--- src/rtl/regfile_wb_arbiter.sv ---
// Writeback arbiter in front of the regfile write port.
// Two writeback requesters (ALU on req0, load on req1) share we3/wa3/wd3
// through a round-robin grant. A per-register scoreboard tracks
// destinations reserved by issue until their write commits, and flags
// RAW hazards for the instruction currently in issue.
module regfile_wb_arbiter #(
    parameter int unsigned NREG = 32,
    parameter int unsigned AW   = 5,
    parameter int unsigned DW   = 64
) (
    input  logic            clk,
    input  logic            reset,

    input  logic            req0_valid,
    input  logic [AW-1:0]   req0_addr,
    input  logic [DW-1:0]   req0_data,
    output logic            req0_ready,

    input  logic            req1_valid,
    input  logic [AW-1:0]   req1_addr,
    input  logic [DW-1:0]   req1_data,
    output logic            req1_ready,

    input  logic            rsv_valid,
    input  logic [AW-1:0]   rsv_addr,
    output logic            rsv_ready,

    input  logic [AW-1:0]   chk_ra1,
    input  logic [AW-1:0]   chk_ra2,
    output logic            hazard,

    output logic            we3,
    output logic [AW-1:0]   wa3,
    output logic [DW-1:0]   wd3,

    output logic [NREG-1:0] pending
);

    // Highest register index is the zero register; writes to it are dropped.
    localparam logic [AW-1:0] XZR = AW'(NREG - 1);

    // 1 = req1 was granted last, so req0 wins the next tie.
    logic            last_grant;

    logic            grant0_c;
    logic            grant1_c;
    logic            grant_any_c;
    logic [AW-1:0]   win_addr_c;
    logic [DW-1:0]   win_data_c;
    logic            win_real_c;
    logic            rsv_take_c;
    logic [NREG-1:0] pending_nxt_c;

    // Round-robin grant: a lone requester always wins, a tie goes to the
    // requester that did not win last time.
    always_comb begin
        grant0_c = 1'b0;
        grant1_c = 1'b0;
        if (req0_valid && req1_valid) begin
            grant0_c = last_grant;
            grant1_c = ~last_grant;
        end else begin
            grant0_c = req0_valid;
            grant1_c = req1_valid;
        end
    end

    assign req0_ready  = grant0_c;
    assign req1_ready  = grant1_c;
    assign grant_any_c = grant0_c | grant1_c;

    // Select the winning payload; an xzr destination is accepted but not written.
    always_comb begin
        win_addr_c = req0_addr;
        win_data_c = req0_data;
        if (grant1_c) begin
            win_addr_c = req1_addr;
            win_data_c = req1_data;
        end
        win_real_c = grant_any_c && (win_addr_c != XZR);
    end

    // Remember who won last; idle cycles leave the history untouched.
    always_ff @(posedge clk or negedge reset) begin
        if (!reset) begin
            last_grant <= 1'b1;
        end else if (grant0_c) begin
            last_grant <= 1'b0;
        end else if (grant1_c) begin
            last_grant <= 1'b1;
        end
    end

    // Registered regfile write port; address/data hold when nothing is written.
    always_ff @(posedge clk or negedge reset) begin
        if (!reset) begin
            we3 <= 1'b0;
            wa3 <= '0;
            wd3 <= '0;
        end else begin
            we3 <= win_real_c;
            if (win_real_c) begin
                wa3 <= win_addr_c;
                wd3 <= win_data_c;
            end
        end
    end

    // A reservation must wait while its register still has an outstanding
    // write, including the cycle in which that write is committing.
    assign rsv_ready  = ~pending[rsv_addr] | (rsv_addr == XZR);
    assign rsv_take_c = rsv_valid & rsv_ready & (rsv_addr != XZR);

    // RAW check for both sources of the instruction in issue.
    assign hazard = (pending[chk_ra1] & (chk_ra1 != XZR))
                  | (pending[chk_ra2] & (chk_ra2 != XZR));

    // Scoreboard update: commit clears, reservation sets, set applied last so it wins.
    always_comb begin
        pending_nxt_c = pending;
        if (we3) begin
            pending_nxt_c[wa3] = 1'b0;
        end
        if (rsv_take_c) begin
            pending_nxt_c[rsv_addr] = 1'b1;
        end
        pending_nxt_c[NREG-1] = 1'b0;
    end

    // Scoreboard register; reset discards every outstanding reservation.
    always_ff @(posedge clk or negedge reset) begin
        if (!reset) begin
            pending <= '0;
        end else begin
            pending <= pending_nxt_c;
        end
    end

endmodule

--- config.mk ---
export PLATFORM = asap7
export DESIGN_NAME = regfile_wb_arbiter
export DESIGN_NICKNAME = d
export VERILOG_FILES = /design/src/rtl/regfile_wb_arbiter.sv
export SDC_FILE = /design/constraint.sdc
export NUM_CORES = 1
export LEC_CHECK = 0
export BUFFER_PORTS_ARGS = -buffer_cell BUFx2_ASAP7_75t_R
export CORE_ASPECT_RATIO = 0.8
export CORE_MARGIN = 1
export CORE_UTILIZATION = 57
export CORNER = WC
export DETAILED_ROUTE_END_ITERATION = 16
export GPL_TIMING_DRIVEN = 0
export PLACE_DENSITY = 0.89
export SYNTH_ARGS = -nofsm -noshare
export SYNTH_HDL_FRONTEND = slang
export SYNTH_SLANG_ARGS = --single-unit
--- constraint.sdc ---
# times in ps, capacitances in fF
create_clock -name clk -period 827 [get_ports clk]
set_input_delay 82.7 -clock clk [delete_from_list [all_inputs] [get_ports clk]]
set_output_delay 82.7 -clock clk [all_outputs]
set_load 0.5 [all_outputs]
==> results of run 1 <==
[flip-flops by register name, summed over array words and instances (netlist names)]
signal,cells
wd3,64
last_grant,1
we3,1
wa3,5
pending,31
[area by class of cell]
type                    instances  share of cell area (%)
plain buffers                  77                    5.05
clock buffers                  11                    1.03
clock inverters                 5                   0.772
inverters                     120                    4.13
multi-input cells             511                    37.9
flip-flops and latches        102                    30.1
well taps                      86                    1.95
tie cells                     103                    3.51
repair buffers                264                    15.6
[placed cells by master (no fill, tap or decap), drive strengths merged, types with 2 or more instances in the layout]
| cell type | netlist | layout |
|---|---|---|
| AO21 | 79 | 79 |
| AND2 | 85 | 85 |
| CKINVDC | 0 | 2 |
| TIEHI | 1 | 102 |
| OR4 | 8 | 8 |
| OR5 | 2 | 2 |
| BUF | 77 | 352 |
| OA211 | 38 | 38 |
| AND4 | 2 | 2 |
| AND3 | 25 | 25 |
| OAI21 | 3 | 3 |
| OR3 | 13 | 13 |
| NAND2 | 63 | 63 |
| NOR2 | 6 | 6 |
| AO32 | 33 | 33 |
| OA21 | 74 | 74 |
| DFFASRHQN | 102 | 102 |
| INV | 120 | 123 |
| AOI221 | 3 | 3 |
| OR2 | 74 | 74 |
[timing repair]
action	in CTS	in global routing
setup endpoints to repair	0	0
hold endpoints to repair	19	0
hold buffers	3	0
[final timing paths]
check	from	to	depth (start not counted)
setup / recovery	pending[25]	rsv_ready	8
hold / removal	reset	wd3[29]	3
setup reg to reg	last_grant	wd3[38]	8
hold reg to reg	last_grant	last_grant	1
max in group asynchronous	reset	last_grant	4
min in group clk	req1_valid	last_grant	3
[stage by stage]
step	cells	utilization, %	setup slack, ps	hold WS [ps]
final	1279	75.3	158	14.8
after global routing	1279	75.3	141	10.7
after CTS	1279	75.3	166	14.2
after detailed placement	1260	73.8	250	88.2
after global placement	1257	73.2	252	95.7
after floorplan	913	-	326	39.9
[cell usage after synthesis]
| library cell | count | area share (%) |
|---|---|---|
| TIELOx1 | 1 | 0.044 |
| TIEHIx1 | 1 | 0.044 |
| DFFASRHQNx1 | 102 | 39 |
| OA211x2 | 38 | 4.5 |
| AO221x1 | 1 | 0.15 |
| OR4x1 | 8 | 0.82 |
| BUFx3 | 21 | 1.9 |
| INVx1 | 116 | 5.1 |
| BUFx4f | 1 | 0.12 |
| AO22x1 | 1 | 0.13 |
| BUFx6f | 2 | 0.29 |
| NAND2x1 | 63 | 5.6 |
| AND3x1 | 25 | 2.2 |
| OR5x1 | 2 | 0.24 |
| AOI221x1 | 3 | 0.62 |
| AND4x1 | 2 | 0.21 |
| OA21x2 | 74 | 7.6 |
| AND2x2 | 85 | 7.5 |
| OAI21x1 | 3 | 0.35 |
| AO21x1 | 79 | 7.0 |
| OR2x2 | 74 | 6.5 |
| BUFx2 | 51 | 3.7 |
| AO32x1 | 33 | 3.9 |
| OR3x1 | 13 | 1.1 |
| AOI21x1 | 1 | 0.12 |
| BUFx12f | 2 | 0.53 |
| NOR2x1 | 6 | 0.53 |
| INVx2 | 4 | 0.24 |
[worst max-delay path: stages, from the launching register on]
cell and delay [ps]:
DFFASRHQNx1 120, INVx1 35, OA211x2 54, OA21x2 39
OR4x1 60, AOI221x1 66, BUFx6f 54, AND2x2 33
BUFx2 26
[power by group]
part / total (mW) / switching [mW] / internal (mW)
clock network: 0.0685 / 0.0414 / 0.0271
registers: 0.148 / 0.0179 / 0.130
logic: 0.180 / 0.0778 / 0.101
[kinds of logic after synthesis]
logic type      Yosys count
flops                   102
buf+inv                 197
compound gates          233
other cells               2
simple gates            278
[routing by layer]
layer	share of wire, %	routed length (um)	global-route usage (%)	up-vias
M4	18	478	7.63	173
M6	0	0	0	0
M7	0	0	0	-
M1	-	-	-	3299
M3	44	1170	25.5	825
M5	6.8	180	6.03	0
M2	31	825	30.1	4480
==> flow_summary.json, run 1 <==
{
  "place.gp.congestion": 0.614,
  "setup-violations-final": 0,
  "hpwl_mm": 2.19,
  "synth_comb_area_leader": "simple AND/OR/NAND/NOR gates",
  "place_area_sq_um": 126,
  "start_util_pct": 58.2,
  "peakVddDrop_uv": 1900,
  "cts_tree": "done",
  "holdCritPathClass": "in -> async",
  "syn_to_final_growth_pct": 29.5,
  "cts-htree-levels": 3,
  "grt_pass1_vias": 8316,
  "syn_avg_cell_area_sq_um": 0.122,
  "fin_crit_sh_pct": 80.9,
  "synth_area_sq_um": 99.2,
  "post-cts-setup-buffer-count": 0,
  "fin_crit_ps": 669,
  "cap_violations": 0,
  "wl_mm": 2.65,
  "finalNetCount": 1346,
  "clk_latency_ps": 101,
  "die_w_um": 16.7,
  "clockBufferDepth": 2,
  "drv_slew": 0,
  "slew_headroom_pct": 61.1,
  "finalHoldViolCount": 0,
  "gr-total-overflow": 0,
  "die_area_sq_um": 231,
  "wl_per_cell_um": 2.07,
  "final_antenna_net_count": 0,
  "clk_pin_slew_ps": 49,
  "rsz0062_at_grt": "no",
  "die_h_um": 13.8,
  "final_area_sq_um": 128,
  "cp_data_required_time_ps": 744,
  "r2r_slack_ps": 245,
  "diodes": 0,
  "max_freq_ghz": 1.49,
  "grt_start_max_net_pins": 34,
  "synth_seq_cells": 102,
  "arrival_ps": 587,
  "ff_latch_area_sq_um": 38.7,
  "synth_xor_area_share_pct": 0,
  "crit_path_start_kind": "flip-flop",
  "fin_worst_skew_ps": 8.98,
  "core_sq_um": 171,
  "clockRootBuffer": "BUFx4",
  "port_buffers": 258,
  "status": "completed",
  "worstSetupPathType": "reg -> out",
  "drc_errors": 0,
  "powerDensity_nw_per_um2": 3080,
  "first_iter_violations": 294,
  "path_max_fanout": 10,
  "grt_usage_pct": 13.9,
  "worstMarginPinSlew_ps": 124,
  "total_power_mw": 0.396,
  "clock_sinks": 102,
  "endpoint_kind": "primary output",
  "ys_seq_area_share_pct": 39.0,
  "drive_above_1_share_pct": 53.0,
  "nFillCells": 894,
  "rows": 43,
  "vias_per_cell": 6.86,
  "fin_setup_tns_ps": 0,
  "ios": 264,
  "yosysWarningCount": 1,
  "syn_inst": 812,
  "grt_pass1_wl_mm": 4.14,
  "yosys.area_share.simple_pct": 24.7,
  "synth_compound_area_share_pct": 24.3,
  "synth_cell_types": 28,
  "cts_resized": 0,
  "cts_made_buffers": 9,
  "p_leak_nw": 1290,
  "dr_total_vias": 8777,
  "multiInputGateArea_sq_um": 48.6,
  "dr.pass1.iters": 4,
  "synth_fa_ha_area_share_pct": 0
}
(Power assumes the default switching activity.)
==> inputs of run 2 (changes only) <==
--- a/config.mk
+++ b/config.mk
@@ -8,11 +8,11 @@
 export BUFFER_PORTS_ARGS = -buffer_cell BUFx2_ASAP7_75t_R
 export CORE_ASPECT_RATIO = 0.8
 export CORE_MARGIN = 1
-export CORE_UTILIZATION = 57
+export CORE_UTILIZATION = 53
 export CORNER = WC
 export DETAILED_ROUTE_END_ITERATION = 16
 export GPL_TIMING_DRIVEN = 0
-export PLACE_DENSITY = 0.89
+export PLACE_DENSITY = 0.84
 export SYNTH_ARGS = -nofsm -noshare
 export SYNTH_HDL_FRONTEND = slang
 export SYNTH_SLANG_ARGS = --single-unit
==> constraint.sdc (replaced) <==
# times in ps, capacitances in fF
create_clock -name clk -period 674 [get_ports clk]
set_input_delay 67.4 -clock clk [delete_from_list [all_inputs] [get_ports clk]]
set_output_delay 67.4 -clock clk [all_outputs]
set_load 0.5 [all_outputs]
==> flow_summary.json, run 2 (synthesis results as in run 1) <==
{
  "powerDensity_nw_per_um2": 3760,
  "cts_made_buffers": 9,
  "utilization_pct": 69.3,
  "nFillCells": 1047,
  "place_ws_ps": 112,
  "crit_path_start_kind": "flip-flop",
  "cts_tree": "done",
  "cp_data_required_time_ps": 607,
  "hold_slack_ps": 3.71,
  "ios": 264,
  "place_area_sq_um": 126,
  "arrival_ps": 563,
  "grt_pass1_vias": 8114,
  "fin_setup_tns_ps": 0,
  "setup-violations-final": 0,
  "worstSetupPathType": "reg -> out",
  "place.gp.congestion": 0.617,
  "clock_sinks": 102,
  "grt_usage_pct": 13.1,
  "critPathSlowestCell": "DFFASRHQNx1",
  "clk_latency_ps": 98,
  "drv_slew": 0,
  "final_antenna_net_count": 0,
  "dp.cells": 1263,
  "finalNetCount": 1347,
  "drc_errors": 0,
  "rows": 45,
  "cp.buffers_inverters": 4,
  "whs_path_depth": 3,
  "die_area_sq_um": 246,
  "total_power_mw": 0.482,
  "peakVddDrop_uv": 1370,
  "wl_mm": 2.65,
  "cts-htree-levels": 3,
  "hpwl_mm": 2.19,
  "setup_ws_ps": 43.2,
  "clockBufferDepth": 2,
  "fin_crit_ps": 631,
  "largest_reg_flops": 64,
  "crit_path_frequent_cell": "BUFx6f",
  "stdcell_count": 1284,
  "clk_pin_slew_ps": 44,
  "drive_above_1_share_pct": 53.0,
  "r2r_cells": 8,
  "fin_worst_skew_ps": 7.08,
  "die_h_um": 14.2,
  "core_sq_um": 185,
  "finalHoldViolCount": 0,
  "worstMarginPinSlew_ps": 144,
  "max_freq_ghz": 1.59,
  "clockRootBuffer": "BUFx4",
  "slew_headroom_pct": 55.0,
  "wl_per_cell_um": 2.07,
  "start_util_pct": 53.6,
  "vias_per_cell": 6.77,
  "fin_crit_sh_pct": 93.6,
  "endpoint_kind": "primary output",
  "top_regs": "wd3: 64 flops, pending: 31 flops, wa3: 5 flops",
  "final_common_cell": "BUFx2",
  "dr.pass1.iters": 4,
  "largest_register": "wd3",
  "path_max_fanout": 10,
  "gr-total-overflow": 0,
  "cp.depth": 9,
  "grt_pass1_wl_mm": 4.06,
  "dr_total_vias": 8695,
  "rsz0062_at_grt": "no",
  "status": "completed",
  "holdCritPathClass": "in -> reg",
  "diodes": 0,
  "syn_to_final_growth_pct": 29.2,
  "multiInputGateArea_sq_um": 48.6,
  "port_buffers": 258,
  "ff_latch_area_sq_um": 38.7,
  "final_area_sq_um": 128,
  "p_leak_nw": 1280,
  "final_cell_mix": "BUFx2, INVx1, DFFASRHQNx1, TIEHIx1, AND2x2",
  "die_w_um": 17.3,
  "cap_violations": 0,
  "grt_start_max_net_pins": 44,
  "critical_path.max_stage_delay_ps": 115,
  "cts_resized": 0,
  "cp_top_family": "buffers and inverters",
  "first_iter_violations": 178,
  "path_cells": "INVx1 -> OA211x2 -> OA21x2 -> OR4x1 -> AOI221x1 -> BUFx6f -> BUFx6f -> AND2x2 -> BUFx2"
}
run 2: changes by cell type in the layout (fill, tap and decap cells not counted), sizes merged:
| cell | delta |
|---|---|
| BUF | +3 |
| INV | -1 |
| CKINVDC | -1 |
run 2: layout make-up:
| type | count | area share (%) |
|---|---|---|
| tie cells | 103 | 3.51 |
| multi-input cells | 511 | 37.9 |
| repair buffers | 265 | 15.5 |
| flip-flops and latches | 102 | 30.2 |
| inverters | 120 | 4.14 |
| clock inverters | 3 | 0.398 |
| plain buffers | 77 | 5.06 |
| clock buffers | 13 | 1.18 |
| well taps | 90 | 2.05 |
run 2: worst reg2reg max path, delay by kind of cell (launching register included):
kind | cells | stage delay [ps]
AO/OA/AOI/OAI | 2 | 117
buffers and inverters | 4 | 194
flip-flops | 1 | 122
AND/OR/NAND/NOR | 2 | 112
run 2: timing repair:
item / in CTS / in global routing
setup buffers: 0 / 2
endpoints found under the hold margin: 23 / 0
hold buffers: 3 / 0
setup endpoints to repair: 0 / 1
run 2: path summary, 6_finish.rpt:
path                              end  slack (ps)        start
max                         rsv_ready          43  pending[21]
min                        last_grant           4   req1_valid
max reg2reg                   wd3[39]         101   last_grant
min reg2reg                last_grant          98   last_grant
max in group asynchronous     wd3[53]         587        reset
min in group asynchronous     wd3[24]           8        reset
run 2: report_power, final:
group | switching [mW] | internal (mW) | total [mW]
Clock | 0.0469 | 0.0340 | 0.0809
Combinational | 0.0950 | 0.124 | 0.220
Sequential | 0.0209 | 0.159 | 0.181
Total | 0.163 | 0.318 | 0.482
run 2: per-layer routing:
metal	vias to the layer above	routed length (um)	global-route usage [%]	share of wire, %
M7	-	0	0	0
M6	0	0	0	0
M5	0	183	5.25	6.9
M4	174	481	7.37	18
M3	825	1160	24.5	44
M2	4395	830	27.8	31
M1	3301	-	-	-
==> inputs of run 3 (changes only) <==
--- a/config.mk
+++ b/config.mk
@@ -8,11 +8,11 @@
 export BUFFER_PORTS_ARGS = -buffer_cell BUFx2_ASAP7_75t_R
 export CORE_ASPECT_RATIO = 0.8
 export CORE_MARGIN = 1
-export CORE_UTILIZATION = 53
+export CORE_UTILIZATION = 47
 export CORNER = WC
 export DETAILED_ROUTE_END_ITERATION = 16
 export GPL_TIMING_DRIVEN = 0
-export PLACE_DENSITY = 0.84
+export PLACE_DENSITY = 0.85
 export SYNTH_ARGS = -nofsm -noshare
 export SYNTH_HDL_FRONTEND = slang
 export SYNTH_SLANG_ARGS = --single-unit
==> constraint.sdc (replaced) <==
# times in ps, capacitances in fF
create_clock -name clk -period 550 [get_ports clk]
set_input_delay 55 -clock clk [delete_from_list [all_inputs] [get_ports clk]]
set_output_delay 55 -clock clk [all_outputs]
set_load 0.5 [all_outputs]
==> flow_summary.json, run 3 (synthesis results as in run 1) <==
{
  "p_sw_share_pct": 33.6,
  "max_freq_ghz": 1.80,
  "die_w_um": 18.2,
  "arrival_ps": 501,
  "wl_per_cell_um": 2.11,
  "p_int_mw": 0.401,
  "largest_register": "wd3",
  "gr-total-overflow": 0,
  "wl_m2_um": 837,
  "cap_violations": 0,
  "dr_total_vias": 8951,
  "nFillCells": 1083,
  "diodes": 0,
  "whs_path_depth": 4,
  "vias_per_cell": 6.87,
  "dp.cells": 1267,
  "cts_made_buffers": 9,
  "utilization_pct": 63.0,
  "stdcell_count": 1303,
  "clk_pin_slew_ps": 44,
  "setup-violations-final": 1,
  "violations": "setup timing",
  "fin_crit_ps": 556,
  "r2r_cells": 10,
  "worstSetupPathType": "reg -> out",
  "place.gp.congestion": 0.608,
  "cp_data_required_time_ps": 495,
  "port_buffers": 258,
  "setup_ws_ps": -6.39,
  "path_max_fanout": 3,
  "die_h_um": 15.0,
  "routed-wl-m4_um": 519,
  "dr.pass1.iters": 4,
  "fin_worst_skew_ps": 8.24,
  "syn_to_final_growth_pct": 30.5,
  "start_util_pct": 48.2,
  "grt_usage_pct": 12.0,
  "rsz0062_at_grt": "yes",
  "worstMarginPinSlew_ps": 156,
  "drv_slew": 0,
  "clock_sinks": 102,
  "status": "finished, violations left",
  "finalHoldViolCount": 0,
  "finalNetCount": 1362,
  "final_cell_mix": "BUFx2, INVx1, DFFASRHQNx1, TIEHIx1, AND2x2",
  "drc_errors": 0,
  "clockBufferDepth": 2,
  "wl_mm": 2.75,
  "cp-startpoint": "pending[27]",
  "fin_crit_sh_pct": 101,
  "die_area_sq_um": 273,
  "cts-htree-levels": 3,
  "m3_length_mm": 1.23,
  "holdCritPathClass": "in -> reg",
  "clk_latency_ps": 99,
  "clkPwrFrac_pct": 17.4,
  "core_sq_um": 206,
  "fin_setup_tns_ps": -6.39,
  "final_antenna_net_count": 0,
  "top_regs": "wd3: 64 flops, pending: 31 flops, wa3: 5 flops",
  "grt_pass1_wl_mm": 4.26,
  "slew_headroom_pct": 51.2,
  "endpoint_kind": "primary output",
  "drive_above_1_share_pct": 53.8,
  "hpwl_mm": 2.28,
  "seqPwrFrac_pct": 35.9,
  "grt_pass1_vias": 8458,
  "crit_path_start_kind": "flip-flop",
  "hold_start": "req0_addr[0]",
  "largest_reg_flops": 64,
  "final_common_cell": "BUFx2",
  "first_iter_violations": 274,
  "grt_start_max_net_pins": 44,
  "clockRootBuffer": "BUFx4",
  "p_leak_nw": 1310,
  "rows": 47,
  "powerDensity_nw_per_um2": 4680,
  "p_comb_share_pct": 46.6,
  "ios": 264,
  "p_switching_mw": 0.204,
  "r2r_start": "pending[27]",
  "cts_tree": "done",
  "peakVddDrop_uv": 1970
}
## run 3: layout make-up
| type | instances | area [sq um] | share of cell area, % |
|---|---|---|---|
| tie | 103 | 4.51 | 3.48 |
| clock inverter | 3 | 0.262 | 0.203 |
| timing repair buffer | 281 | 21.2 | 16.4 |
| buffer | 76 | 6.34 | 4.90 |
| inverter | 120 | 5.35 | 4.13 |
| tap | 94 | 2.74 | 2.12 |
| multi-input combinational | 511 | 48.6 | 37.6 |
| clock buffer | 13 | 1.71 | 1.32 |
| sequential | 102 | 38.7 | 29.9 |
## run 3: repair_timing
item                                    in CTS  in global routing
setup buffers                               12                  3
hold buffers                                 6                  0
endpoints found under the hold margin       24                  0
resized for setup                            4                  1
endpoints found under the setup margin      20                  2
pin swaps                                    3                  6
## run 3: power by group through the flow
stage	clock (mW)	sequential, mW	combinational [mW]
after global routing	0.110	0.220	0.297
after global placement	0	0.225	0.264
after floorplan	0	0.221	0.182
after CTS	0.106	0.218	0.280
final	0.106	0.218	0.283
after detailed placement	0	0.226	0.268
## run 3: worst max-delay path: stages, from the launching register on
cell and delay (ps):
DFFASRHQNx1 108, BUFx3 44, BUFx3 28, NAND2x1 10, OA211x2 56, OR4x1 58, AO21x1 33, AO22x1 39
BUFx3 27
## run 3: stage by stage
step | power, mW | hold WS, ps | setup WS (ps) | instance area, sq um
3_3_place_gp | 0.489 | 82.3 | -6.44 | 125
2_1_floorplan | 0.403 | 12.2 | 66.1 | 104
5_1_grt | 0.627 | 12.2 | -20.3 | 129
4_1_cts | 0.604 | 12.1 | -7.23 | 129
6_report | 0.606 | 13.5 | -6.39 | 129
3_5_place_dp | 0.494 | 69.6 | -7.12 | 126
## run 3: worst paths after layout
check,end,slack (ps)
setup reg to reg,pending[9],16
min in group asynchronous,wd3[20],24
setup / recovery,hazard,-6
max in group asynchronous,wd3[60],445
hold reg to reg,wd3[55],104
hold / removal,wa3[0],14
## run 3: per-layer routing
metal / vias up / share of wire (%) / global-route usage [%]
M7: - / 0 / 0
M6: 0 / 0.18 / 0
M5: 6 / 5.5 / 3.97
M4: 178 / 19 / 7.44
M3: 892 / 45 / 22.9
M2: 4544 / 30 / 25.1
M1: 3331 / - / -
